Note: the PDK is modified. The flow below ran on IHP SG13G2 with a modified .lib file, in which the cells' delays, pin capacitances and power were randomly rescaled. The results are therefore not those of the original IHP SG13G2. The other PDK files (.lef, .gds, wire RC) are unchanged.

<file path="src/rtl/nasti_lite_reader_if.sv">
// Signal bundle for nasti_lite_reader: NASTI AR/R channels on one side, NASTI-lite AR/R on the other.
`timescale 1ns/1ps
interface nasti_lite_reader_if #(
  parameter int ID_WIDTH         = 1,
  parameter int ADDR_WIDTH       = 8,
  parameter int NASTI_DATA_WIDTH = 64,
  parameter int LITE_DATA_WIDTH  = 32,
  parameter int USER_WIDTH       = 1
) ();
  logic [ID_WIDTH-1:0]         nasti_ar_id;
  logic [ADDR_WIDTH-1:0]       nasti_ar_addr;
  logic [7:0]                  nasti_ar_len;
  logic [2:0]                  nasti_ar_size;
  logic [1:0]                  nasti_ar_burst;
  logic                        nasti_ar_lock;
  logic [3:0]                  nasti_ar_cache;
  logic [2:0]                  nasti_ar_prot;
  logic [3:0]                  nasti_ar_qos;
  logic [3:0]                  nasti_ar_region;
  logic [USER_WIDTH-1:0]       nasti_ar_user;
  logic                        nasti_ar_valid;
  logic                        nasti_ar_ready;

  logic [ID_WIDTH-1:0]         nasti_r_id;
  logic [NASTI_DATA_WIDTH-1:0] nasti_r_data;
  logic [1:0]                  nasti_r_resp;
  logic                        nasti_r_last;
  logic [USER_WIDTH-1:0]       nasti_r_user;
  logic                        nasti_r_valid;
  logic                        nasti_r_ready;

  logic [ID_WIDTH-1:0]         lite_ar_id;
  logic [ADDR_WIDTH-1:0]       lite_ar_addr;
  logic [2:0]                  lite_ar_prot;
  logic [3:0]                  lite_ar_qos;
  logic [3:0]                  lite_ar_region;
  logic [USER_WIDTH-1:0]       lite_ar_user;
  logic                        lite_ar_valid;
  logic                        lite_ar_ready;

  logic [ID_WIDTH-1:0]         lite_r_id;
  logic [LITE_DATA_WIDTH-1:0]  lite_r_data;
  logic [1:0]                  lite_r_resp;
  logic [USER_WIDTH-1:0]       lite_r_user;
  logic                        lite_r_valid;
  logic                        lite_r_ready;

  // Bridge view: slave on the NASTI side, master on the lite side.
  modport slave (
    input  nasti_ar_id, nasti_ar_addr, nasti_ar_len, nasti_ar_size, nasti_ar_burst,
           nasti_ar_lock, nasti_ar_cache, nasti_ar_prot, nasti_ar_qos, nasti_ar_region,
           nasti_ar_user, nasti_ar_valid, nasti_r_ready, lite_ar_ready,
           lite_r_id, lite_r_data, lite_r_resp, lite_r_user, lite_r_valid,
    output nasti_ar_ready, nasti_r_id, nasti_r_data, nasti_r_resp, nasti_r_last,
           nasti_r_user, nasti_r_valid, lite_ar_id, lite_ar_addr, lite_ar_prot,
           lite_ar_qos, lite_ar_region, lite_ar_user, lite_ar_valid, lite_r_ready
  );

  modport master (
    output nasti_ar_id, nasti_ar_addr, nasti_ar_len, nasti_ar_size, nasti_ar_burst,
           nasti_ar_lock, nasti_ar_cache, nasti_ar_prot, nasti_ar_qos, nasti_ar_region,
           nasti_ar_user, nasti_ar_valid, nasti_r_ready, lite_ar_ready,
           lite_r_id, lite_r_data, lite_r_resp, lite_r_user, lite_r_valid,
    input  nasti_ar_ready, nasti_r_id, nasti_r_data, nasti_r_resp, nasti_r_last,
           nasti_r_user, nasti_r_valid, lite_ar_id, lite_ar_addr, lite_ar_prot,
           lite_ar_qos, lite_ar_region, lite_ar_user, lite_ar_valid, lite_r_ready
  );
endinterface

</file>
<file path="src/rtl/nasti_lite_reader.sv">
// Splits NASTI read bursts into lite reads and reassembles the lite responses into NASTI R beats.
// Optional lite_r_id check against the burst id: define NASTI_LITE_READER_ID_CHECK_EN.
`timescale 1ns/1ps
module nasti_lite_reader #(
  parameter int BUF_DEPTH        = 2,
  parameter int ID_WIDTH         = 1,
  parameter int ADDR_WIDTH       = 8,
  parameter int NASTI_DATA_WIDTH = 64,
  parameter int LITE_DATA_WIDTH  = 32,
  parameter int USER_WIDTH       = 1
) (
  input logic                clk,
  input logic                rstn,
  nasti_lite_reader_if.slave bus
);
  localparam int LANES       = NASTI_DATA_WIDTH / LITE_DATA_WIDTH;
  localparam int LITE_BYTES  = LITE_DATA_WIDTH / 8;
  localparam int NASTI_BYTES = NASTI_DATA_WIDTH / 8;
  localparam int LANE_W      = (LANES > 1) ? $clog2(LANES) : 1;
  localparam int PTR_W       = (BUF_DEPTH > 1) ? $clog2(BUF_DEPTH) : 1;
  localparam int CNT_W       = $clog2(BUF_DEPTH + 1);

  generate
    if (LITE_DATA_WIDTH != 32 && LITE_DATA_WIDTH != 64) begin : g_bad_lite_width
      $fatal(1, "nasti_lite_reader: LITE_DATA_WIDTH must be 32 or 64");
    end
    if ((NASTI_DATA_WIDTH % LITE_DATA_WIDTH) != 0 || LANES < 1 || BUF_DEPTH < LANES) begin : g_bad_cfg
      $fatal(1, "nasti_lite_reader: inconsistent data widths or BUF_DEPTH");
    end
  endgenerate

  typedef enum logic {IDLE, BUSY} state_e;

  state_e                  state_q, state_d;
  logic [ID_WIDTH-1:0]     id_q, id_d;
  logic [USER_WIDTH-1:0]   user_q, user_d;
  logic [2:0]              prot_q, prot_d;
  logic [3:0]              qos_q, qos_d, region_q, region_d;
  logic [7:0]              len_q, len_d, beat_q, beat_d;
  logic [ADDR_WIDTH-1:0]   addr_q, addr_d, raddr_q, raddr_d, step_q, step_d;
  logic [CNT_W-1:0]        p_q, p_d, cnt_q, cnt_d;
  logic [11:0]             total_q, total_d, issued_q, issued_d, received_q, received_d;
  logic [PTR_W-1:0]        wp_q, wp_d, rp_q, rp_d;

  logic [LITE_DATA_WIDTH-1:0] buf_data_q [BUF_DEPTH];
  logic [LITE_DATA_WIDTH-1:0] buf_data_d [BUF_DEPTH];
  logic [LANE_W-1:0]          buf_lane_q [BUF_DEPTH];
  logic [LANE_W-1:0]          buf_lane_d [BUF_DEPTH];
  logic [1:0]                 buf_resp_q [BUF_DEPTH];
  logic [1:0]                 buf_resp_d [BUF_DEPTH];
  logic                       buf_err_q  [BUF_DEPTH];
  logic                       buf_err_d  [BUF_DEPTH];

  logic [11:0]                 ar_bits, ar_pkts;
  logic                        lite_ar_valid_w, lite_r_ready_w, nasti_r_valid_w;
  logic                        lar_fire, lr_fire, r_fire, id_err;
  logic [LANE_W-1:0]           lane_in;
  logic [NASTI_DATA_WIDTH-1:0] beat_data;
  logic [1:0]                  beat_resp;
  logic                        beat_err;
  int                          idx, rp_sum;
  logic                        unused_ok;

`ifdef NASTI_LITE_READER_ID_CHECK_EN
  assign id_err = (bus.lite_r_id != id_q);
`else
  assign id_err = 1'b0;
`endif

  assign unused_ok = ^{bus.nasti_ar_lock, bus.nasti_ar_cache, bus.nasti_ar_burst,
                       bus.lite_r_user, bus.lite_r_id};

  // Packets per beat: one lite read per lite-width slice of the beat, at least one.
  always_comb begin
    ar_bits = 12'd8 << bus.nasti_ar_size;
    ar_pkts = ar_bits / 12'(LITE_DATA_WIDTH);
    if (ar_pkts == 12'd0) ar_pkts = 12'd1;
    if (ar_pkts > 12'(LANES)) ar_pkts = 12'(LANES);
  end

  assign lite_ar_valid_w = (state_q == BUSY) && (issued_q < total_q) &&
                           ((issued_q - received_q) < 12'(BUF_DEPTH));
  assign lite_r_ready_w  = (state_q == BUSY) && (cnt_q != CNT_W'(BUF_DEPTH));
  assign nasti_r_valid_w = (state_q == BUSY) && (cnt_q >= p_q);
  assign lane_in         = LANE_W'((int'(raddr_q) % NASTI_BYTES) / LITE_BYTES);

  assign bus.nasti_ar_ready = (state_q == IDLE);
  assign bus.lite_ar_valid  = lite_ar_valid_w;
  assign bus.lite_ar_addr   = addr_q;
  assign bus.lite_ar_id     = id_q;
  assign bus.lite_ar_prot   = prot_q;
  assign bus.lite_ar_qos    = qos_q;
  assign bus.lite_ar_region = region_q;
  assign bus.lite_ar_user   = user_q;
  assign bus.lite_r_ready   = lite_r_ready_w;
  assign bus.nasti_r_valid  = nasti_r_valid_w;
  assign bus.nasti_r_data   = beat_data;
  assign bus.nasti_r_resp   = beat_err ? 2'b10 : beat_resp;
  assign bus.nasti_r_last   = (beat_q == len_q);
  assign bus.nasti_r_id     = id_q;
  assign bus.nasti_r_user   = user_q;

  // Beat assembly reads the P oldest buffer entries; lanes without an entry stay zero.
  always_comb begin
    beat_data = '0;
    beat_resp = 2'b00;
    beat_err  = 1'b0;
    idx       = 0;
    for (int k = 0; k < LANES; k++) begin
      idx = int'(rp_q) + k;
      if (idx >= BUF_DEPTH) idx = idx - BUF_DEPTH;
      if (k < int'(p_q)) begin
        beat_data[int'(buf_lane_q[PTR_W'(idx)]) * LITE_DATA_WIDTH +: LITE_DATA_WIDTH] =
          buf_data_q[PTR_W'(idx)];
        if (buf_resp_q[PTR_W'(idx)] > beat_resp) beat_resp = buf_resp_q[PTR_W'(idx)];
        beat_err = beat_err | buf_err_q[PTR_W'(idx)];
      end
    end
  end

  always_comb begin
    state_d = state_q;  id_d = id_q;  user_d = user_q;  prot_d = prot_q;
    qos_d = qos_q;  region_d = region_q;  len_d = len_q;  beat_d = beat_q;
    addr_d = addr_q;  raddr_d = raddr_q;  step_d = step_q;  p_d = p_q;
    cnt_d = cnt_q;  total_d = total_q;  issued_d = issued_q;  received_d = received_q;
    wp_d = wp_q;  rp_d = rp_q;
    buf_data_d = buf_data_q;  buf_lane_d = buf_lane_q;
    buf_resp_d = buf_resp_q;  buf_err_d = buf_err_q;
    lar_fire = 1'b0;  lr_fire = 1'b0;  r_fire = 1'b0;  rp_sum = 0;
    case (state_q)
      IDLE: begin
        if (bus.nasti_ar_valid) begin
          state_d    = BUSY;
          id_d       = bus.nasti_ar_id;
          user_d     = bus.nasti_ar_user;
          prot_d     = bus.nasti_ar_prot;
          qos_d      = bus.nasti_ar_qos;
          region_d   = bus.nasti_ar_region;
          len_d      = bus.nasti_ar_len;
          addr_d     = bus.nasti_ar_addr;
          raddr_d    = bus.nasti_ar_addr;
          p_d        = CNT_W'(ar_pkts);
          step_d     = (ar_pkts == 12'd1) ? (ADDR_WIDTH'(1) << bus.nasti_ar_size)
                                          : ADDR_WIDTH'(LITE_BYTES);
          total_d    = ({4'd0, bus.nasti_ar_len} + 12'd1) * ar_pkts;
          issued_d   = '0;  received_d = '0;  beat_d = '0;
          cnt_d      = '0;  wp_d = '0;  rp_d = '0;
        end
      end
      BUSY: begin
        lar_fire = lite_ar_valid_w && bus.lite_ar_ready;
        lr_fire  = lite_r_ready_w && bus.lite_r_valid;
        r_fire   = nasti_r_valid_w && bus.nasti_r_ready;
        if (lar_fire) begin
          issued_d = issued_q + 12'd1;
          addr_d   = addr_q + step_q;
        end
        if (lr_fire) begin
          buf_data_d[wp_q] = bus.lite_r_data;
          buf_lane_d[wp_q] = lane_in;
          buf_resp_d[wp_q] = bus.lite_r_resp;
          buf_err_d[wp_q]  = id_err;
          wp_d       = (wp_q == PTR_W'(BUF_DEPTH - 1)) ? '0 : wp_q + 1'b1;
          received_d = received_q + 12'd1;
          raddr_d    = raddr_q + step_q;
        end
        // Releasing a beat frees its P entries in the same cycle a new entry may land.
        if (r_fire) begin
          rp_sum = int'(rp_q) + int'(p_q);
          if (rp_sum >= BUF_DEPTH) rp_sum = rp_sum - BUF_DEPTH;
          rp_d   = PTR_W'(rp_sum);
          beat_d = beat_q + 8'd1;
          if (beat_q == len_q) state_d = IDLE;
        end
        cnt_d = cnt_q + (lr_fire ? CNT_W'(1) : CNT_W'(0)) - (r_fire ? p_q : CNT_W'(0));
      end
      default: state_d = IDLE;
    endcase
  end

  always_ff @(posedge clk or negedge rstn) begin
    if (!rstn) begin
      state_q <= IDLE;  id_q <= '0;  user_q <= '0;  prot_q <= '0;
      qos_q <= '0;  region_q <= '0;  len_q <= '0;  beat_q <= '0;
      addr_q <= '0;  raddr_q <= '0;  step_q <= '0;  p_q <= '0;
      cnt_q <= '0;  total_q <= '0;  issued_q <= '0;  received_q <= '0;
      wp_q <= '0;  rp_q <= '0;
    end else begin
      state_q <= state_d;  id_q <= id_d;  user_q <= user_d;  prot_q <= prot_d;
      qos_q <= qos_d;  region_q <= region_d;  len_q <= len_d;  beat_q <= beat_d;
      addr_q <= addr_d;  raddr_q <= raddr_d;  step_q <= step_d;  p_q <= p_d;
      cnt_q <= cnt_d;  total_q <= total_d;  issued_q <= issued_d;  received_q <= received_d;
      wp_q <= wp_d;  rp_q <= rp_d;
    end
  end

  always_ff @(posedge clk) begin
    buf_data_q <= buf_data_d;
    buf_lane_q <= buf_lane_d;
    buf_resp_q <= buf_resp_d;
    buf_err_q  <= buf_err_d;
  end
endmodule
</file>
<file path="src/flat_wrapper.sv">
// flat-port wrapper written by rule: the top's interface ports become plain ports
module nasti_lite_reader_flat 
#(
  parameter int BUF_DEPTH        = 2,
  parameter int ID_WIDTH         = 1,
  parameter int ADDR_WIDTH       = 8,
  parameter int NASTI_DATA_WIDTH = 64,
  parameter int LITE_DATA_WIDTH  = 32,
  parameter int USER_WIDTH       = 1
)
  (clk, rstn, bus_nasti_ar_id, bus_nasti_ar_addr, bus_nasti_ar_len, bus_nasti_ar_size, bus_nasti_ar_burst, bus_nasti_ar_lock, bus_nasti_ar_cache, bus_nasti_ar_prot, bus_nasti_ar_qos, bus_nasti_ar_region, bus_nasti_ar_user, bus_nasti_ar_valid, bus_nasti_r_ready, bus_lite_ar_ready, bus_lite_r_id, bus_lite_r_data, bus_lite_r_resp, bus_lite_r_user, bus_lite_r_valid, bus_nasti_ar_ready, bus_nasti_r_id, bus_nasti_r_data, bus_nasti_r_resp, bus_nasti_r_last, bus_nasti_r_user, bus_nasti_r_valid, bus_lite_ar_id, bus_lite_ar_addr, bus_lite_ar_prot, bus_lite_ar_qos, bus_lite_ar_region, bus_lite_ar_user, bus_lite_ar_valid, bus_lite_r_ready);
  nasti_lite_reader_if #(.ID_WIDTH(ID_WIDTH), .ADDR_WIDTH(ADDR_WIDTH), .NASTI_DATA_WIDTH(NASTI_DATA_WIDTH), .LITE_DATA_WIDTH(LITE_DATA_WIDTH), .USER_WIDTH(USER_WIDTH)) bus_i ();
  input logic clk;
  input logic rstn;
  input wire logic [$bits(bus_i.nasti_ar_id)-1:0] bus_nasti_ar_id;
  input wire logic [$bits(bus_i.nasti_ar_addr)-1:0] bus_nasti_ar_addr;
  input wire logic [$bits(bus_i.nasti_ar_len)-1:0] bus_nasti_ar_len;
  input wire logic [$bits(bus_i.nasti_ar_size)-1:0] bus_nasti_ar_size;
  input wire logic [$bits(bus_i.nasti_ar_burst)-1:0] bus_nasti_ar_burst;
  input wire logic [$bits(bus_i.nasti_ar_lock)-1:0] bus_nasti_ar_lock;
  input wire logic [$bits(bus_i.nasti_ar_cache)-1:0] bus_nasti_ar_cache;
  input wire logic [$bits(bus_i.nasti_ar_prot)-1:0] bus_nasti_ar_prot;
  input wire logic [$bits(bus_i.nasti_ar_qos)-1:0] bus_nasti_ar_qos;
  input wire logic [$bits(bus_i.nasti_ar_region)-1:0] bus_nasti_ar_region;
  input wire logic [$bits(bus_i.nasti_ar_user)-1:0] bus_nasti_ar_user;
  input wire logic [$bits(bus_i.nasti_ar_valid)-1:0] bus_nasti_ar_valid;
  input wire logic [$bits(bus_i.nasti_r_ready)-1:0] bus_nasti_r_ready;
  input wire logic [$bits(bus_i.lite_ar_ready)-1:0] bus_lite_ar_ready;
  input wire logic [$bits(bus_i.lite_r_id)-1:0] bus_lite_r_id;
  input wire logic [$bits(bus_i.lite_r_data)-1:0] bus_lite_r_data;
  input wire logic [$bits(bus_i.lite_r_resp)-1:0] bus_lite_r_resp;
  input wire logic [$bits(bus_i.lite_r_user)-1:0] bus_lite_r_user;
  input wire logic [$bits(bus_i.lite_r_valid)-1:0] bus_lite_r_valid;
  output wire logic [$bits(bus_i.nasti_ar_ready)-1:0] bus_nasti_ar_ready;
  output wire logic [$bits(bus_i.nasti_r_id)-1:0] bus_nasti_r_id;
  output wire logic [$bits(bus_i.nasti_r_data)-1:0] bus_nasti_r_data;
  output wire logic [$bits(bus_i.nasti_r_resp)-1:0] bus_nasti_r_resp;
  output wire logic [$bits(bus_i.nasti_r_last)-1:0] bus_nasti_r_last;
  output wire logic [$bits(bus_i.nasti_r_user)-1:0] bus_nasti_r_user;
  output wire logic [$bits(bus_i.nasti_r_valid)-1:0] bus_nasti_r_valid;
  output wire logic [$bits(bus_i.lite_ar_id)-1:0] bus_lite_ar_id;
  output wire logic [$bits(bus_i.lite_ar_addr)-1:0] bus_lite_ar_addr;
  output wire logic [$bits(bus_i.lite_ar_prot)-1:0] bus_lite_ar_prot;
  output wire logic [$bits(bus_i.lite_ar_qos)-1:0] bus_lite_ar_qos;
  output wire logic [$bits(bus_i.lite_ar_region)-1:0] bus_lite_ar_region;
  output wire logic [$bits(bus_i.lite_ar_user)-1:0] bus_lite_ar_user;
  output wire logic [$bits(bus_i.lite_ar_valid)-1:0] bus_lite_ar_valid;
  output wire logic [$bits(bus_i.lite_r_ready)-1:0] bus_lite_r_ready;
  assign bus_i.nasti_ar_id = bus_nasti_ar_id;
  assign bus_i.nasti_ar_addr = bus_nasti_ar_addr;
  assign bus_i.nasti_ar_len = bus_nasti_ar_len;
  assign bus_i.nasti_ar_size = bus_nasti_ar_size;
  assign bus_i.nasti_ar_burst = bus_nasti_ar_burst;
  assign bus_i.nasti_ar_lock = bus_nasti_ar_lock;
  assign bus_i.nasti_ar_cache = bus_nasti_ar_cache;
  assign bus_i.nasti_ar_prot = bus_nasti_ar_prot;
  assign bus_i.nasti_ar_qos = bus_nasti_ar_qos;
  assign bus_i.nasti_ar_region = bus_nasti_ar_region;
  assign bus_i.nasti_ar_user = bus_nasti_ar_user;
  assign bus_i.nasti_ar_valid = bus_nasti_ar_valid;
  assign bus_i.nasti_r_ready = bus_nasti_r_ready;
  assign bus_i.lite_ar_ready = bus_lite_ar_ready;
  assign bus_i.lite_r_id = bus_lite_r_id;
  assign bus_i.lite_r_data = bus_lite_r_data;
  assign bus_i.lite_r_resp = bus_lite_r_resp;
  assign bus_i.lite_r_user = bus_lite_r_user;
  assign bus_i.lite_r_valid = bus_lite_r_valid;
  assign bus_nasti_ar_ready = bus_i.nasti_ar_ready;
  assign bus_nasti_r_id = bus_i.nasti_r_id;
  assign bus_nasti_r_data = bus_i.nasti_r_data;
  assign bus_nasti_r_resp = bus_i.nasti_r_resp;
  assign bus_nasti_r_last = bus_i.nasti_r_last;
  assign bus_nasti_r_user = bus_i.nasti_r_user;
  assign bus_nasti_r_valid = bus_i.nasti_r_valid;
  assign bus_lite_ar_id = bus_i.lite_ar_id;
  assign bus_lite_ar_addr = bus_i.lite_ar_addr;
  assign bus_lite_ar_prot = bus_i.lite_ar_prot;
  assign bus_lite_ar_qos = bus_i.lite_ar_qos;
  assign bus_lite_ar_region = bus_i.lite_ar_region;
  assign bus_lite_ar_user = bus_i.lite_ar_user;
  assign bus_lite_ar_valid = bus_i.lite_ar_valid;
  assign bus_lite_r_ready = bus_i.lite_r_ready;
  nasti_lite_reader #(.BUF_DEPTH(BUF_DEPTH), .ID_WIDTH(ID_WIDTH), .ADDR_WIDTH(ADDR_WIDTH), .NASTI_DATA_WIDTH(NASTI_DATA_WIDTH), .LITE_DATA_WIDTH(LITE_DATA_WIDTH), .USER_WIDTH(USER_WIDTH)) u_core (.clk(clk), .rstn(rstn), .bus(bus_i));
endmodule
</file>
<file path="config.mk">
export PLATFORM = ihp-sg13g2
export DESIGN_NAME = nasti_lite_reader_flat
export DESIGN_NICKNAME = d
export VERILOG_FILES = /design/src/rtl/nasti_lite_reader_if.sv /design/src/rtl/nasti_lite_reader.sv /design/src/flat_wrapper.sv
export SDC_FILE = /design/constraint.sdc
export NUM_CORES = 1
export LEC_CHECK = 0
export BUFFER_PORTS_ARGS = -buffer_cell sg13g2_buf_2
export CAP_MARGIN = 10
export CORE_MARGIN = 25
export CORE_UTILIZATION = 55
export CTS_CLUSTER_DIAMETER = 80
export DETAILED_ROUTE_END_ITERATION = 10
export GPL_ROUTABILITY_DRIVEN = 1
export LIB_FILES = /design/modified/sg13g2_stdcell_typ_1p20V_25C.lib
export PLACE_DENSITY = 0.94
export SLEW_MARGIN = 25
export SYNTH_ARGS = -nofsm -noshare
export SYNTH_HDL_FRONTEND = slang
export SYNTH_SLANG_ARGS = --single-unit
</file>
<file path="constraint.sdc">
create_clock -name clk -period 1.69 [get_ports clk]
set_clock_uncertainty 0.1 [all_clocks]
set_input_delay 0.338 -clock clk [delete_from_list [all_inputs] [get_ports clk]]
set_output_delay 0.338 -clock clk [all_outputs]
set_load 0.005 [all_outputs]
</file>
<file path="ihp-sg13g2_excerpts/config.mk">
# From ihp-sg13g2/config.mk (excerpt)
# The design's config.mk overrides what is set with ?=.
export DONT_USE_CELLS += \
sg13g2_lgcp_1 \
sg13g2_sighold \
sg13g2_slgcp_1 \
sg13g2_dfrbp_2
export IO_PLACER_V ?= Metal2
export IO_PLACER_H ?= Metal3
export CORE_MARGIN ?= 17.5
export PLACE_DENSITY ?= 0.65
export MIN_ROUTING_LAYER    ?= Metal2
export MAX_ROUTING_LAYER    ?= Metal5
</file>
<file path="ihp-sg13g2_excerpts/tech.lef">
# From ihp-sg13g2/lef/sg13g2_tech.lef (excerpt)
LAYER Metal2
  TYPE ROUTING ;
  DIRECTION VERTICAL ;
  PITCH 0.48 ;
  WIDTH 0.20 ;
END Metal2
LAYER Metal3
  TYPE ROUTING ;
  DIRECTION HORIZONTAL ;
  PITCH 0.42 ;
  WIDTH 0.20 ;
END Metal3
LAYER Metal4
  TYPE ROUTING ;
  DIRECTION VERTICAL ;
  PITCH 0.48 ;
  WIDTH 0.20 ;
END Metal4
LAYER Metal5
  TYPE ROUTING ;
  DIRECTION HORIZONTAL ;
  PITCH 0.42 ;
  WIDTH 0.20 ;
END Metal5
# From ihp-sg13g2/lef/sg13g2_stdcell.lef (excerpt)
SITE CoreSite
  CLASS CORE ;
  SIZE 0.48 BY 3.78 ;
END CoreSite
</file>
<file path="ihp-sg13g2_excerpts/setRC.tcl">
# From ihp-sg13g2/setRC.tcl (excerpt)
# Resistance in kohm and capacitance in pF, per um of wire. Final timing uses extracted values instead.
set_layer_rc -layer Metal2 -resistance 2.53519E-03 -capacitance 1.69121E-04
set_layer_rc -layer Metal3 -resistance 1.54329E-03 -capacitance 1.82832E-04
set_layer_rc -layer Metal4 -resistance 6.31424E-04 -capacitance 1.66454E-04
set_layer_rc -layer Metal5 -resistance 6.84051E-04 -capacitance 8.57431E-05
set_wire_rc -signal -resistance 2.07259E-03 -capacitance 1.73072E-04
set_wire_rc -clock -resistance 2.48603E-03 -capacitance 1.44812E-04
</file>
<file path="ihp-sg13g2_excerpts/modified/cells.lib">
/* Modified .lib (not the original IHP SG13G2 values) */
/* An excerpt, not the whole library; the values are the modified ones that the flow read. Cells:
   for some kinds of gate, the type with the most total area after synthesis of run 1. Some cells of
   the worst setup path after synthesis of run 1 are included. Some of that path's arcs have their
   delay table, with only the index points near the path's slews and loads. Of an arc's conditions,
   only those that set its delay on the path are kept. Further tables are examples, with their first
   few index points only. Everything else is left out. */
/* /design/modified/sg13g2_stdcell_typ_1p20V_25C.lib (modified) */
library (sg13g2_stdcell_typ_1p20V_25C) {
  delay_model : table_lookup;
  capacitive_load_unit (1,pf);
  leakage_power_unit : "1pW";
  time_unit : "1ns";
  voltage_unit : "1V";
  nom_voltage : 1.2;
  power_lut_template (POWER_7x7ds1) {
    variable_1 : input_transition_time;
    variable_2 : total_output_net_capacitance;
  }
  lu_table_template (TIMING_DELAY_7x7ds1) {
    variable_1 : input_net_transition;
    variable_2 : total_output_net_capacitance;
  }
  power_lut_template (passive_POWER_7x1ds1) {
    variable_1 : input_transition_time;
  }
  cell (sg13g2_a21o_1) {
    area : 12.7008;
    pin (X) {
      direction : "output";
      function : "((A1*A2)+B1)";
      timing () {
        related_pin : "A2";
        timing_sense : positive_unate;
        timing_type : combinational;
        when : "!B1";
        cell_fall (TIMING_DELAY_7x7ds1) {
          index_1 ("0.0186, 0.0966, 0.174");
          index_2 ("0.001, 0.0234, 0.039");
          values ( \
            "0.0864756, 0.141928, 0.173043", \
            "0.113351, 0.16937, 0.200432", \
            "0.132056, 0.189258, 0.220575" \
          );
        }
      }
    }
    pin (A1) {
      direction : "input";
      capacitance : 0.00377744;
    }
    pin (A2) {
      direction : "input";
      capacitance : 0.0039022;
    }
    pin (B1) {
      direction : "input";
      capacitance : 0.00365797;
    }
  }
  cell (sg13g2_a21oi_1) {
    area : 9.072;
    cell_leakage_power : 133.938;
    pin (Y) {
      direction : "output";
      function : "!((A1*A2)+B1)";
    }
    pin (A1) {
      direction : "input";
      capacitance : 0.00418935;
    }
    pin (A2) {
      direction : "input";
      capacitance : 0.00423879;
    }
    pin (B1) {
      direction : "input";
      capacitance : 0.00400082;
    }
  }
  cell (sg13g2_and2_1) {
    area : 9.072;
    cell_leakage_power : 299.99;
    pin (X) {
      direction : "output";
      function : "(A*B)";
      timing () {
        related_pin : "A";
        timing_sense : positive_unate;
        timing_type : combinational;
        cell_rise (TIMING_DELAY_7x7ds1) {
          index_1 ("0.0186, 0.0966, 0.174");
          index_2 ("0.001, 0.0234, 0.039");
          values ( \
            "0.0371266, 0.0756459, 0.10012", \
            "0.0551528, 0.0942172, 0.118648", \
            "0.0669822, 0.106509, 0.131067" \
          );
        }
      }
    }
    pin (A) {
      direction : "input";
      capacitance : 0.00287309;
    }
    pin (B) {
      direction : "input";
      capacitance : 0.00286582;
    }
  }
  cell (sg13g2_buf_1) {
    area : 7.2576;
    cell_leakage_power : 141.206;
    pin (X) {
      direction : "output";
      function : "A";
    }
    pin (A) {
      direction : "input";
      capacitance : 0.00239919;
    }
  }
  cell (sg13g2_buf_16) {
    area : 45.36;
    pin (X) {
      direction : "output";
      function : "A";
      timing () {
        related_pin : "A";
        timing_sense : positive_unate;
        timing_type : combinational;
        cell_rise (TIMING_DELAY_7x7ds1) {
          index_1 ("0.0186, 0.0966");
          index_2 ("0.001, 0.3744");
          values ( \
            "0.0341415, 0.0792646", \
            "0.0571021, 0.102953" \
          );
        }
      }
    }
    pin (A) {
      direction : "input";
      capacitance : 0.0180729;
    }
  }
  cell (sg13g2_dfrbpq_1) {
    area : 48.9888;
    cell_leakage_power : 663.671;
    pin (Q) {
      direction : "output";
      function : "IQ";
      timing () {
        related_pin : "CLK";
        timing_sense : non_unate;
        timing_type : rising_edge;
        cell_rise (TIMING_DELAY_7x7ds1) {
          index_1 ("0.0186, 0.0966, 0.174");
          index_2 ("0.001, 0.0234");
          values ( \
            "0.0969134, 0.137365", \
            "0.120207, 0.161015", \
            "0.136122, 0.176855" \
          );
        }
      }
    }
    pin (CLK) {
      direction : "input";
      capacitance : 0.00387755;
      internal_power () {
        rise_power (passive_POWER_7x1ds1) {
          index_1 ("0.0186, 0.0966, 0.174");
          values ( \
            "0.0115991, 0.0111935, 0.0112212" \
          );
        }
      }
    }
    pin (D) {
      direction : "input";
      capacitance : 0.00198747;
    }
    pin (RESET_B) {
      direction : "input";
      capacitance : 0.00712132;
    }
    ff (IQ,IQN) {
      clear : "RESET_B'";
      clocked_on : "CLK";
      next_state : "D";
    }
  }
  cell (sg13g2_inv_1) {
    area : 5.4432;
    cell_leakage_power : 93.8748;
    pin (Y) {
      direction : "output";
      function : "!(A)";
      timing () {
        related_pin : "A";
        timing_sense : negative_unate;
        timing_type : combinational;
        cell_rise (TIMING_DELAY_7x7ds1) {
          index_1 ("0.0186, 0.0966, 0.174");
          index_2 ("0.001, 0.0234, 0.039");
          values ( \
            "0.0193308, 0.0798031, 0.120449", \
            "0.0374434, 0.119736, 0.162001", \
            "0.0464917, 0.151368, 0.198563" \
          );
        }
      }
    }
    pin (A) {
      direction : "input";
      capacitance : 0.00392841;
    }
  }
  cell (sg13g2_mux2_1) {
    area : 18.144;
    cell_leakage_power : 371.972;
    pin (X) {
      direction : "output";
      function : "(!S*A0)+(S*A1)";
      timing () {
        related_pin : "A0";
        timing_sense : positive_unate;
        timing_type : combinational;
        cell_rise (TIMING_DELAY_7x7ds1) {
          index_1 ("0.0186, 0.0966");
          index_2 ("0.001, 0.0234");
          values ( \
            "0.0474351, 0.0898365", \
            "0.068758, 0.111359" \
          );
        }
      }
      internal_power () {
        related_pin : "S";
        rise_power (POWER_7x7ds1) {
          index_1 ("0.0186, 0.0966");
          index_2 ("0.001, 0.0234, 0.039");
          values ( \
            "0.00825986, 0.00860621, 0.00863123", \
            "0.00817674, 0.00850552, 0.00855867" \
          );
        }
      }
    }
    pin (A0) {
      direction : "input";
      capacitance : 0.00394838;
    }
    pin (A1) {
      direction : "input";
      capacitance : 0.00409615;
    }
    pin (S) {
      direction : "input";
      capacitance : 0.00717144;
    }
  }
  cell (sg13g2_nand2_1) {
    area : 7.2576;
    cell_leakage_power : 162.491;
    pin (Y) {
      direction : "output";
      function : "!(A*B)";
      timing () {
        related_pin : "A";
        timing_sense : negative_unate;
        timing_type : combinational;
        cell_rise (TIMING_DELAY_7x7ds1) {
          index_1 ("0.0186, 0.0966");
          index_2 ("0.001, 0.0234, 0.039");
          values ( \
            "0.0143123, 0.054722, 0.0819605", \
            "0.0275345, 0.0815932, 0.109803" \
          );
        }
      }
    }
    pin (A) {
      direction : "input";
      capacitance : 0.00372285;
    }
    pin (B) {
      direction : "input";
      capacitance : 0.00384177;
    }
  }
  cell (sg13g2_nor2b_1) {
    area : 9.072;
    cell_leakage_power : 175.848;
    pin (Y) {
      direction : "output";
      function : "!(A+!B_N)";
    }
    pin (A) {
      direction : "input";
      capacitance : 0.00371282;
    }
    pin (B_N) {
      direction : "input";
      capacitance : 0.00287773;
    }
  }
  cell (sg13g2_nor2b_2) {
    area : 12.7008;
    pin (Y) {
      direction : "output";
      function : "!(A+!B_N)";
      timing () {
        related_pin : "B_N";
        timing_sense : positive_unate;
        timing_type : combinational;
        cell_rise (TIMING_DELAY_7x7ds1) {
          index_1 ("0.0186, 0.0966");
          index_2 ("0.001, 0.0468");
          values ( \
            "0.0746294, 0.203283", \
            "0.110755, 0.239521" \
          );
        }
      }
    }
    pin (A) {
      direction : "input";
      capacitance : 0.007203;
    }
    pin (B_N) {
      direction : "input";
      capacitance : 0.0034042;
    }
  }
  cell (sg13g2_o21ai_1) {
    area : 9.072;
    cell_leakage_power : 245.682;
    pin (Y) {
      direction : "output";
      function : "!((A1+A2)*B1)";
      timing () {
        related_pin : "A1";
        timing_sense : negative_unate;
        timing_type : combinational;
        cell_rise (TIMING_DELAY_7x7ds1) {
          index_1 ("0.0186, 0.0966");
          index_2 ("0.001, 0.0234");
          values ( \
            "0.0367628, 0.122995", \
            "0.0524416, 0.140818" \
          );
        }
      }
      internal_power () {
        related_pin : "B1";
        rise_power (POWER_7x7ds1) {
          index_1 ("0.0186, 0.0966");
          index_2 ("0.001, 0.0234");
          values ( \
            "0.00203685, 0.00265452", \
            "0.00185239, 0.00237064" \
          );
        }
      }
    }
    pin (A1) {
      direction : "input";
      capacitance : 0.0032704;
    }
    pin (A2) {
      direction : "input";
      capacitance : 0.00324038;
    }
    pin (B1) {
      direction : "input";
      capacitance : 0.00311334;
    }
  }
  cell (sg13g2_or3_1) {
    area : 12.7008;
    cell_leakage_power : 301.15;
    pin (X) {
      direction : "output";
      function : "(A+B+C)";
      timing () {
        related_pin : "A";
        timing_sense : positive_unate;
        timing_type : combinational;
        cell_rise (TIMING_DELAY_7x7ds1) {
          index_1 ("0.0186, 0.0966");
          index_2 ("0.001, 0.0234, 0.039");
          values ( \
            "0.0329238, 0.0674205, 0.0897126", \
            "0.0537754, 0.0884733, 0.110745" \
          );
        }
      }
    }
    pin (A) {
      direction : "input";
      capacitance : 0.00246452;
    }
    pin (B) {
      direction : "input";
      capacitance : 0.00240125;
    }
    pin (C) {
      direction : "input";
      capacitance : 0.00228293;
    }
  }
  cell (sg13g2_tiehi) {
    area : 7.2576;
    cell_leakage_power : 105.68;
    pin (L_HI) {
      direction : "output";
      function : "1";
    }
  }
  cell (sg13g2_xnor2_1) {
    area : 14.5152;
    cell_leakage_power : 260.988;
    pin (Y) {
      direction : "output";
      function : "!(A^B)";
      timing () {
        related_pin : "A";
        timing_sense : non_unate;
        timing_type : combinational;
        cell_rise (TIMING_DELAY_7x7ds1) {
          index_1 ("0.0186, 0.0966, 0.174");
          index_2 ("0.001, 0.0234");
          values ( \
            "0.0456927, 0.156589", \
            "0.0688278, 0.18361", \
            "0.0831996, 0.206948" \
          );
        }
      }
    }
    pin (A) {
      direction : "input";
      capacitance : 0.00584666;
    }
    pin (B) {
      direction : "input";
      capacitance : 0.00529184;
    }
  }
}
</file>
The following results are with the modified .lib, not the original.
**Yosys cells after proc, flatten, opt, wreduce, memory -nomap -nowiden**

Cells that the tools add are included.

- Add/sub/neg operators: 17
- $mul: 1
- Magnitude comparators: 15
- Equal/unequal tests: 7
- Shifts and indexed selects: 6
- Mux-type cells: 68
- Bitwise operators: 8
- Reduce and logical (&&, ||, !) cells: 14

Operator list:

| operator | count |
|---|---|
| 32-bit two-way mux | 5 |
| 64-bit bitwise mux | 2 |
| 64-bit two-way mux | 2 |
| 32-bit by 33-bit variable shift with 64-bit output, first input constant | 2 |
| 32-bit by 33-bit indexed part select with 64-bit output | 2 |
| 6-bit negator with 33-bit output | 2 |
| 64-bit bitwise AND | 1 |
| 12-bit two-way mux | 4 |
| 8-bit two-way mux | 6 |
| 12-bit one-hot mux with 2 select lines | 2 |
| 8-bit one-hot mux with 2 select lines | 3 |
| 32-bit demux with 1-bit select | 1 |
| 12-bit by 1-bit adder with 12-bit output, second input constant | 2 |
| 2-bit two-way mux | 12 |
| 1-bit two-way mux | 22 |
| 8-bit adder | 2 |
| 12-bit by 1-bit equality test with 1-bit output, second input constant | 1 |
| 12-bit zero test | 1 |
| 12-bit < comparator | 1 |
| 12-bit by 2-bit < comparator with 1-bit output, second input constant | 1 |
| 12-bit by 12-bit multiplier with 12-bit output | 1 |
| 4-bit by 3-bit left shift with 12-bit output, first input constant | 1 |
| 12-bit subtractor | 1 |
| 2-bit != test, second input constant | 5 |
| other kinds (33) | 54 |

- Register bits after elaboration: 168
- Bits of input ports: 81
- Output and inout bits: 94
- Logic and storage cells: 162

**Logic depth before layout (Yosys ltp)**

Gate-level depths: netlist of run 1.

- Depth in word-level cells: 13
- Gate-level depth with buffers: 13

**Worst setup path after synthesis of run 1**

OpenSTA, ideal clock, no wires.

- Path kind: reg2out
- Start: register u_core.received_q[0]
- End: output port bus_lite_ar_valid
- Data arrival time: 1,114 ps
- Data required time: 1,252 ps
- Path slack: 138 ps
- Cell stages (with the launch flop): 9
- Path buffers: 1
- Cell sequence: dfrbpq_1 buf_16 nor2b_2 a22oi_1 a221oi_1 nor3_2 a21o_1 a221oi_1 nor4_1

- Cells in the longest elaborated chain, start to end: 3

RTL lines:

| element | RTL line | RTL |
|---|---|---|
| start, declared | nasti_lite_reader.sv:42 | `logic [11:0] total_q, total_d, issued_q, issued_d, received_q, received_d;` |
| start signal, assigned | nasti_lite_reader.sv:192 | `cnt_q <= cnt_d; total_q <= total_d; issued_q <= issued_d; received_q <= received_d;` |
| 12-bit subtractor | nasti_lite_reader.sv:82 | `((issued_q - received_q) < 12'(BUF_DEPTH));` |
| 12-bit by 2-bit < comparator with 1-bit output | nasti_lite_reader.sv:82 |  |
| 1-bit logical AND | nasti_lite_reader.sv:81 | `assign lite_ar_valid_w = (state_q == BUSY) && (issued_q < total_q) &&` |
| end, declared | flat_wrapper.sv:47 | `output wire logic [$bits(bus_i.lite_ar_valid)-1:0] bus_lite_ar_valid;` |

No other way between the ends.

**Final worst setup path of run 1**

Ends and elaborated chain as after synthesis.

**The excerpt's cells in the synthesized netlist of run 1**

Cells by type:

| cell type | count | area of all instances (sq um) |
|---|---|---|
| dfrbpq_1 | 120 | 5,878.7 |
| mux2_1 | 57 | 1,034.2 |
| o21ai_1 | 63 | 571.5 |
| and2_1 | 53 | 480.8 |
| nand2_1 | 63 | 457.2 |
| nor2b_1 | 48 | 435.5 |
| xnor2_1 | 27 | 391.9 |
| buf_1 | 47 | 341.1 |
| a21oi_1 | 34 | 308.4 |
| a21o_1 | 14 | 177.8 |
| or3_1 | 12 | 152.4 |
| inv_1 | 24 | 130.6 |
| buf_16 | 1 | 45.4 |
| nor2b_2 | 1 | 12.7 |
| tiehi | 1 | 7.3 |
| types not in the excerpt (22) | 234 | 2,501.7 |
| total | 799 | 12,927.2 |

**Slew, load and delay along the worst setup path after synthesis of run 1**

OpenSTA, ideal clock, no wires.

- Path kind: reg2out
- Launch clock arrival: 0.0000 ns

Arc by arc:

| cell type | pins | transitions | input transition (ns) | load (pF) | arc delay (ns) | arrival at the output (ns) |
|---|---|---|---|---|---|---|
| dfrbpq_1 | CLK->Q | rise->rise | 0.0000 | 0.0184 | 0.1227 | 0.1227 |
| buf_16 | A->X | rise->rise | 0.0520 | 0.0265 | 0.0471 | 0.1697 |
| nor2b_2 | B_N->Y | rise->rise | 0.0135 | 0.0172 | 0.1177 | 0.2874 |
| a22oi_1 | B1->Y | rise->fall | 0.0839 | 0.0203 | 0.1287 | 0.4161 |
| a221oi_1 | B2->Y | fall->rise | 0.1225 | 0.0134 | 0.2197 | 0.6359 |
| nor3_2 | A->Y | rise->fall | 0.2038 | 0.0075 | 0.0882 | 0.7240 |
| a21o_1 | A2->X | fall->fall | 0.0577 | 0.0042 | 0.1078 | 0.8318 |
| a221oi_1 | A1->Y | fall->rise | 0.0268 | 0.0134 | 0.1903 | 1.0221 |
| nor4_1 | C->Y | rise->fall | 0.2019 | 0.0050 | 0.0922 | 1.1143 |

- Data arrival time: 1.1143 ns
- Data required time: 1.2520 ns
- Path slack: 0.1377 ns

The following results are with the modified .lib, not the original.
==> results of run 1 <==
[kinds of logic (layout without fill, tap and decap cells)]
kind of cell              count (synthesis)  in the layout  synth area share (%)
and+or+nand+nor                         362            362                 25.40
other                                     1             36               0.05614
AOI/OAI and AO/OA                       129            129                 9.920
xor gates and xnor gates                 43             43                 4.828
muxes                                    57             57                 8.000
buffers and inverters                    87            343                 6.316
DFF                                     120            120                 45.48
[critical path, cell delays in order (launching register included)]
cell,delay [ns]
dfrbpq_2,0.11
nor2b_2,0.12
a22oi_1,0.08
buf_2,0.06
a221oi_1,0.21
nor3_2,0.09
a22oi_1,0.10
o21ai_1,0.09
nor4_2,0.14
buf_2,0.07
[registers in the layout, summed over array words and instances, names as in the netlist, 4 cells and up]
| register | flops |
|---|---|
| u_core.issued_q | 12 |
| u_core.beat_q | 8 |
| u_core.bus.lite_ar_region | 4 |
| u_core.bus.lite_ar_qos | 4 |
| u_core.buf_data_q | 32 |
| u_core.received_q | 12 |
| u_core.bus.lite_ar_addr | 8 |
| u_core.total_q | 10 |
| u_core.len_q | 8 |
[cell type report]
cell class / instances / area [um2]
clock buffers: 57 / 1620
fillers: 971 / 6635
inverters: 27 / 157.9
multi-input cells: 591 / 6298
flip-flops and latches: 120 / 5880
tie cells: 36 / 261.3
repair buffers: 259 / 2226
[power by group]
group	internal [mW]	total, mW	switching (mW)
logic	2.34	4.72	2.38
clock network	2.85	4.12	1.28
registers	5.62	6.32	0.701
[cells in the mapped netlist (12+ instances only)]
| cell | number |
|---|---|
| nor2_1 | 53 |
| nor2b_1 | 48 |
| o21ai_1 | 63 |
| nand2b_1 | 22 |
| inv_1 | 24 |
| dfrbpq_1 | 120 |
| or3_1 | 12 |
| xor2_1 | 16 |
| a21o_1 | 14 |
| nand2_1 | 63 |
| nand4_1 | 25 |
| nor3_1 | 16 |
| and2_1 | 53 |
| mux2_1 | 57 |
| nand3_1 | 37 |
| a21oi_1 | 34 |
| xnor2_1 | 27 |
| buf_1 | 47 |
[what timing repair did]
item	CTS	global route
setup endpoints to repair	1	21
gates resized for setup	5	10
setup buffers	9	4
pin swaps	9	9
[routing by layer]
| layer | up-vias | share of wire (%) | global-route usage [%] |
|---|---|---|---|
| Metal5 | - | 0.12 | 0 |
| Metal4 | 7 | 5.6 | 0.3384 |
| Metal3 | 266 | 43 | 14.26 |
| Metal2 | 3040 | 52 | 24.27 |
| Metal1 | 3373 | - | - |
[final timing paths]
check,depth (start not counted),slack [ns],endpoint,startpoint
max in group asynchronous,4,0.90,u_core.bus.lite_ar_prot[2],rstn
hold reg to reg,1,0.07,u_core.rp_q,u_core.rp_q
min in group asynchronous,1,0.17,u_core.issued_q[4],rstn
setup reg to reg,14,0.08,u_core.issued_q[9],u_core.received_q[8]
setup / recovery,9,-0.03,bus_lite_ar_valid,u_core.received_q[0]
hold / removal,1,0.07,u_core.rp_q,u_core.rp_q
[metrics by stage]
stage / power [mW] / std cells
after floorplan: 9.140 / 834
after global placement: 10.59 / 1020
after detailed placement: 10.77 / 1020
after CTS: 15.05 / 1086
after global routing: 15.81 / 1090
final: 15.17 / 1090
[layout by cell type (no fill, tap or decap), drive strengths merged, types with 10 or more instances in the layout]
| cell | count |
|---|---|
| nor2b | 49 |
| nor2 | 53 |
| nand2b | 24 |
| a21o | 14 |
| tiehi | 36 |
| xor2 | 16 |
| nand2 | 63 |
| mux2 | 57 |
| a21oi | 36 |
| o21ai | 63 |
| a22oi | 10 |
| or3 | 12 |
| nand4 | 25 |
| dfrbpq | 120 |
| nand3 | 37 |
| and2 | 53 |
| inv | 27 |
| xnor2 | 27 |
| nor3 | 18 |
| buf | 316 |
==> impl_results.md, run 1 <==
- Initial antenna violation count: 0
- Clk root buf: buf_8
- Port bufs: 165
- CTS tree: built
- Worst setup margin: -0.03498 ns
- Reg clk slew, reported paths: approximately 0.010 ns
- Sequential area share after synthesis: about 45%
- Synthesis-to-layout area growth: 27.20%
- Starting Density: between 50% and 60%
- Final slew viol count: 0
- Max-fanout violation count: 1
- Antenna Cells: 0
- Drt first-iter violations: approximately 420
- PwrDens: 922.4 mW/mm2
- Fmax: 579.7 MHz
- Top cells by area, synth: dfrbpq_1, mux2_1, o21ai_1
- Tapcells: 0
- YS warnings: 1
- Clock Sinks: 120
- Post-route ant nets: 0
- Tmin final: approximately 1.7 ns
- Gr usage total: 9.437%
- Critical path class: flip-flop to output pin
- Vias: about 6.7k
- Clock Latency Late Sink: 0.21 ns
- Share of cells above drive strength 1: 23.76%
- CTS Hold Bufs: 0
- Placed inst area: 0.01464 mm2
- Mean Syn Cell Area: 16.18 um2
- Top_reg_cell synth: dfrbpq_1
- First-pass GRT wire length: 45.53 mm
- Failing checks: fanout limit, setup timing
- Largest net degree at the start of global routing: 17
- Design Area, Final: 0.01644 mm2
- Hold crit path type: flip-flop to flip-flop
- Die Width: 203.3 um
- CP Capture Type: output pin
- Clk buf depth: 3
- Metal3 WL: 12.95 mm
- CP Launch Type: flip-flop
- Routability cong.: ~0.6
- # IOs: approximately 180
- Top-area cell type share of the netlist area: 45.48%
- Crit path DAT: around 1.3 ns
- Core Util, Final: 71.25%
- H-Tree Level Count: 5
- Drc violations: 0
- Final Hold Fails: 0
- Status: complete, but fails checks
- Sum Neg Setup Slack: -0.03498 ns
- Synth Instances: 799
- WHS: 0.07142 ns
- Static Leak: between 900 and 1000 nW
- FF+latch count, synth: 120
- Worst-margin pin slew: 0.3317 ns
- RSZ-0062 raised after global routing: yes
- HPWL after detailed placement: between 20 and 25 mm
- Max cap viols: 0
- CTS Buf Count: 49
- Core Footprint: around 0.023 mm2
- Routed WL: 30.35 mm
- Crit-path max FO: 3
- Rows: 40
- Endpoints failing setup: 1
- Total grt overflow: 0
- Metal2 wire length: about 16 mm
- Final worst-path cycle share: 102.1%
- Max VDD drop: 32000 uV
- Post-synthesis cell type count: 37
- Routed len/inst: 27.84 um
- Worst Path Required: 1.25 ns
- Die ar.: 0.04134 mm2
- Pre-CTS setup slack: around 0.079 ns
- Mapped Area: 0.01293 mm2
- Via-per-instance ratio: just over 6
- Synth area leader: dfrbpq_1
- Max_slew headroom: 86.77%
- DR pass1 iterations: 5
- Chip height: between 200 and 250 um
- Vias in the first global route: 6571
- Nets: 1165
- WL Metal4: approximately 1.7 mm
Note: power is estimated with default switching activity, not from simulation.
==> run 2: changes to the inputs <==
--- a/config.mk
+++ b/config.mk
@@ -14,6 +14,7 @@
 export GPL_ROUTABILITY_DRIVEN = 1
 export LIB_FILES = /design/modified/sg13g2_stdcell_typ_1p20V_25C.lib
 export PLACE_DENSITY = 0.94
+export RECOVER_POWER = 100
 export SLEW_MARGIN = 25
 export SYNTH_ARGS = -nofsm -noshare
 export SYNTH_HDL_FRONTEND = slang
The following results are with the modified .lib, not the original.
==> run 2 against run 1 <==
Effect of this change:
- sequential power barely moved
- flip-flop and latch count did not move
- the flow still finishes with violations (fanout limit, setup timing)
- via count about the same
- critical endpoint unchanged
- largest power group unchanged
- non-clock buffer count did not move
- cell count unchanged
- first-iteration DRC count up 3.3%
- clock-buffer cell count is the same
- routed wire length is 0.59% lower
==> impl_results.md, run 2 (synthesis gave the netlist of run 1 again) <==
- Status: complete, but fails checks
- Failing checks: fanout limit, setup timing
- Fmax: between 500 and 600 MHz
- Largest net degree at the start of global routing: 17
- Crit-path max FO: 3
- Max-fanout violation count: 1
- Share of cells above drive strength 1: 14.59%
- Clk buf depth: 3
- WHS: slightly above 0.07 ns
- Clk root buf: buf_8
- Starting Density: 56.01%
- Worst-margin pin slew: ~0.33 ns
- Tapcells: 0
- Placed inst area: approximately 0.015 mm2
- Port bufs: 165
- Final slew viol count: 0
- Endpoints failing setup: 1
- Drt first-iter violations: 432
- CP Capture Type: output pin
- Tmin final: between 1.5 and 2 ns
- Routed len/inst: 27.68 um
- Crit path DAT: 1.28 ns
- Core Util, Final: 70.35%
- Final Hold Fails: 0
- Die Width: 203.3 um
- CP peak stage delay: 0.21 ns
- CTS Buf Count: between 40 and 50
- Critical path's top delay family: compound AO/OA/AOI/OAI gates
- CTS tree: built
- Max cap viols: 0
- Clock Sinks: between 100 and 150
- Critical path class: flip-flop to output pin
- Top reg by flops: u_core.buf_data_q
- Nets: between 1k and 1.5k
- Total grt overflow: 0
- Worst setup margin: -0.02956 ns
- Placed Cells: 1020
- DR pass1 iterations: 5
- Critical path's slowest cell: a221oi_1
- Reg clk slew, reported paths: 0.01 ns
- HPWL after detailed placement: 22.52 mm
- Clock Latency Late Sink: 0.21 ns
- Final worst-path cycle share: 101.7%
- Synthesis-to-layout area growth: 25.60%
- Routed WL: 30.17 mm
- Drc violations: 0
- Vias: 6689
- Commonest non-fill, non-tap cell in the layout: buf_1
- Final cell count without fillers: 1090
- # IOs: 175
- CP Launch Type: flip-flop
- Worst Path Required: 1.25 ns
- Routability cong.: 0.6126
- Max_slew headroom: between 80% and 90%
- Vias in the first global route: 6571
- CP cell instances: nor2b_2, a22oi_1, buf_2, a221oi_1, nor3_2, a22oi_1, o21ai_1, nor4_2, buf_2
- Largest register FFs: 32
- First-pass GRT wire length: roughly 46 mm
- Max VDD drop: 31310 uV
- RSZ-0062 raised after global routing: yes
- Most frequent cells in the layout: buf_1, dfrbpq_1, buf_2
- CP bufs+invs: 2
- Gr usage total: 9.437%
- Sum Neg Setup Slack: -0.02956 ns
- Antenna Cells: 0
- Initial antenna violation count: 0
- Static Leak: 920.3 nW
- Hold crit path type: flip-flop to flip-flop
- Die ar.: 0.04134 mm2
- Rows: 40
- PwrDens: around 920 mW/mm2
- Design Area, Final: 0.01624 mm2
- Via-per-instance ratio: 6.137
- Core Footprint: 0.02308 mm2
- H-Tree Level Count: 5
- Chip height: 203.3 um
- Post-route ant nets: 0
- Largest regs: u_core.buf_data_q (32), u_core.issued_q (12), u_core.received_q (12)
## run 2: cell types whose count changed in the layout (fill, tap and decap cells not counted)
cell	delta
buf_8	-1
buf_2	-97
buf_1	+100
buf_4	-2
## run 2: metal layers
metal	share of wire, %	wire length (um)	track usage (%)	vias to the layer above
Metal1	-	-	-	3372
Metal2	52	15690	24.27	3041
Metal3	43	12870	14.26	272
Metal4	5.3	1597	0.3384	4
Metal5	0.043	13	0	-
## run 2: per-stage QoR
step	total power [mW]	setup WS, ns
after floorplan	9.140	0.1377
after global placement	10.59	0.1224
after detailed placement	10.77	0.07892
after CTS	15.05	-0.02072
after global routing	15.56	-0.1090
final	14.90	-0.02956
## run 2: area by class of cell
type	instances	area [um2]
Sequential cell	120	5880
Tie cell	36	261.3
Inverter	27	157.9
Timing Repair Buffer	259	2019
Fill cell	1034	6842
Clock buffer	57	1620
Multi-Input combinational cell	591	6298
## run 2: repair_timing
action | CTS | global route
hold buffers | 0 | 0
hold endpoints to repair | 0 | 0
pin swaps | 9 | 9
setup endpoints to repair | 1 | 21
setup buffers | 9 | 4
gates resized for setup | 5 | 10
## run 2: worst paths after layout
path	startpoint	to	slack, ns	cells after the start
worst max register to register	u_core.received_q[8]	u_core.issued_q[9]	0.04	14
max in group asynchronous	rstn	u_core.bus.lite_ar_prot[2]	0.86	4
min in group asynchronous	rstn	u_core.issued_q[4]	0.20	1
worst min-delay path	u_core.rp_q	u_core.rp_q	0.07	1
worst min register to register	u_core.rp_q	u_core.rp_q	0.07	1
worst max-delay path	u_core.received_q[0]	bus_lite_ar_valid	-0.03	9
## run 2: worst reg2reg max path: stages, from the launching register on
cell,delay [ns]
dfrbpq_1,0.16
nor2b_2,0.15
buf_1,0.07
o21ai_1,0.04
nand2b_1,0.03
nand4_1,0.12
buf_1,0.07
buf_1,0.05
buf_1,0.05
nor4_2,0.15
nand4_1,0.12
or4_1,0.15
buf_1,0.11
nor3_2,0.14
a21o_1,0.09
## run 2: power breakdown
part	internal, mW	switching [mW]
sequential	5.62	0.698
clock	2.85	1.27
combinational	2.11	2.35
==> run 3: changes to the inputs <==
--- a/config.mk
+++ b/config.mk
@@ -7,13 +7,15 @@
 export LEC_CHECK = 0
 export BUFFER_PORTS_ARGS = -buffer_cell sg13g2_buf_2
 export CAP_MARGIN = 10
+export CELL_PAD_IN_SITES_DETAIL_PLACEMENT = 0
+export CELL_PAD_IN_SITES_GLOBAL_PLACEMENT = 1
 export CORE_MARGIN = 25
-export CORE_UTILIZATION = 55
+export CORE_UTILIZATION = 44
 export CTS_CLUSTER_DIAMETER = 80
 export DETAILED_ROUTE_END_ITERATION = 10
 export GPL_ROUTABILITY_DRIVEN = 1
 export LIB_FILES = /design/modified/sg13g2_stdcell_typ_1p20V_25C.lib
-export PLACE_DENSITY = 0.94
+export PLACE_DENSITY = 0.95
 export RECOVER_POWER = 100
 export SLEW_MARGIN = 25
 export SYNTH_ARGS = -nofsm -noshare
==> constraint.sdc (replaced) <==
create_clock -name clk -period 1.79 [get_ports clk]
set_clock_uncertainty 0.1 [all_clocks]
set_input_delay 0.358 -clock clk [delete_from_list [all_inputs] [get_ports clk]]
set_output_delay 0.358 -clock clk [all_outputs]
set_load 0.005 [all_outputs]
The following results are with the modified .lib, not the original.
==> run 3 against run 2 <==
Effect of this change:
- the run ends with fanout limit unresolved
- sequential share of layout area shrank 0.32 points
- non-clock buffer count grew 9
- first-iteration DRC count shrank 24%
- via count down 4.9%
- hold slack got worse by 0.0027 ns
- cell count rose by 0.83%
- power fell by 5.1%
- critical path depth grew 2
- largest power group unchanged
==> impl_results.md, run 3 (synthesis gave the netlist of run 1 again) <==
- Status: complete, but fails checks
- Failing checks: fanout limit
- Placed Cells: between 1k and 1.5k
- Vias: around 6.4k
- Final cell count without fillers: 1099
- CTS Buf Count: 49
- Port bufs: 165
- HPWL after detailed placement: roughly 23 mm
- Core Footprint: 0.02842 mm2
- Core Util, Final: 57.65%
- Worst Path Required: between 1 and 1.5 ns
- Worst setup margin: 0.008124 ns
- Static Leak: 1488 nW
- Clk root buf: buf_8
- Tapcells: 0
- Final Hold Fails: 0
- Rows: 44
- Max VDD drop: 16640 uV
- Reg clk slew, reported paths: 0.02 ns
- Hold crit path type: flip-flop to flip-flop
- Fmax: 561.2 MHz
- Max_slew headroom: 84.44%
- Synthesis-to-layout area growth: 26.74%
- Nets: 1174
- Clock Sinks: 120
- H-Tree Level Count: 5
- Commonest non-fill, non-tap cell in the layout: buf_1
- Final worst-path cycle share: 99.55%
- Total grt overflow: 0
- Die ar.: 0.04902 mm2
- Share of cells above drive strength 1: a little under a fifth
- Pre-CTS setup slack: 0.1125 ns
- Starting Density: 45.49%
- Initial antenna violation count: 0
- First-pass GRT wire length: 43.91 mm
- Top reg by flops: u_core.buf_data_q
- Die Width: between 200 and 250 um
- Routed len/inst: 26.60 um
- Endpoints failing setup: 0
- Worst-margin pin slew: roughly 0.39 ns
- Tmin final: 1.782 ns
- Chip height: 221.4 um
- DR pass1 iterations: 5
- RSZ-0062 raised after global routing: yes
- Drc violations: 0
- # IOs: 175
- Critical path class: flip-flop to output pin
- CTS tree: built
- Critical path's slowest cell: a221oi_1
- CP cell instances: nor2b_2, a22oi_1, buf_2, a221oi_1, nor3_2, buf_1, a22oi_1, o21ai_1, nor4_2, buf_1, buf_2
- Drt first-iter violations: approximately 330
- Routability cong.: 0.5991
- Max cap viols: 0
- CP Launch Type: flip-flop
- Final slew viol count: 0
- Clock Latency Late Sink: approximately 0.22 ns
- Gr usage total: 7.837%
- Vias in the first global route: approximately 6.5k
- Pwr Total: 14.14 mW
- Largest register FFs: 32
- Largest regs: u_core.buf_data_q (32), u_core.issued_q (12), u_core.received_q (12)
- CP peak stage delay: between 0.15 and 0.2 ns
- Crit path DAT: between 1 and 1.5 ns
- Most frequent cells in the layout: buf_1, buf_2, dfrbpq_1
- Antenna Cells: 0
- WHS: 0.06889 ns
- CTS Hold Bufs: 0
- Clk buf depth: 3
- Crit-path max FO: 4
- Routed WL: approximately 30 mm
- Max-fanout violation count: 1
- Via-per-instance ratio: between 5 and 6
- PwrDens: 863.1 mW/mm2
- Largest net degree at the start of global routing: 17
- CP Capture Type: output pin
- Post-route ant nets: 0
==> run 3: final timing paths <==
kind                       cells past startpoint                    endpoint                 start  slack, ns
setup / recovery                              11           bus_lite_ar_valid  u_core.received_q[0]      0.008
max in group asynchronous                      4   u_core.bus.lite_ar_qos[2]                  rstn       0.83
setup reg to reg                              15  u_core.bus.lite_ar_addr[4]  u_core.received_q[0]       0.18
min in group asynchronous                      1  u_core.bus.lite_ar_addr[5]                  rstn       0.25
hold / removal                                 1         u_core.buf_err_q[1]   u_core.buf_err_q[1]       0.07
hold reg to reg                                1         u_core.buf_err_q[1]   u_core.buf_err_q[1]       0.07
==> run 3: what timing repair did <==
| action | CTS | global route |
|---|---|---|
| gates resized for setup | 5 | 6 |
| setup buffers | 6 | 14 |
| pin swaps | 9 | 10 |
| endpoints found under the setup margin | 1 | 1 |
| gates cloned | 0 | 0 |
==> run 3: power breakdown <==
| part | switching (mW) | internal, mW |
|---|---|---|
| clock network | 1.21 | 2.69 |
| logic | 2.15 | 2.15 |
| registers | 0.640 | 5.30 |
| total | 4.00 | 10.1 |
==> run 3: per-layer routing <==
metal | GRT usage [%] | wire length (um) | vias to the layer above
Metal2 | 18.82 | 14960 | 2841
Metal5 | 0 | 30 | -
Metal4 | 0.03613 | 730 | 4
Metal1 | - | - | 3381
Metal3 | 13.07 | 13520 | 132
==> run 3: worst max-delay path, delay by kind of cell, from the launching register on <==
family	cells	cell delay (ns)
AO/OA/AOI/OAI	4	0.39
buffers and inverters	4	0.22
flip-flops	1	0.11
AND/OR/NAND/NOR	3	0.38
==> run 3: area by class of cell <==
| class | count | area, um2 |
|---|---|---|
| Fill cell | 1530 | 12040 |
| Multi-Input combinational cell | 591 | 6276 |
| Sequential cell | 120 | 5880 |
| Timing Repair Buffer | 268 | 2186 |
| Clock buffer | 57 | 1620 |
| Tie cell | 36 | 261.3 |
| Inverter | 27 | 159.7 |
==> run 3: stage by stage <==
stage	cell area (um2)	TNS (ns)
final	16380	0
after global routing	16380	-0.05907
after CTS	16360	0
after detailed placement	14650	0
after global placement	14650	0
after floorplan	13180	0
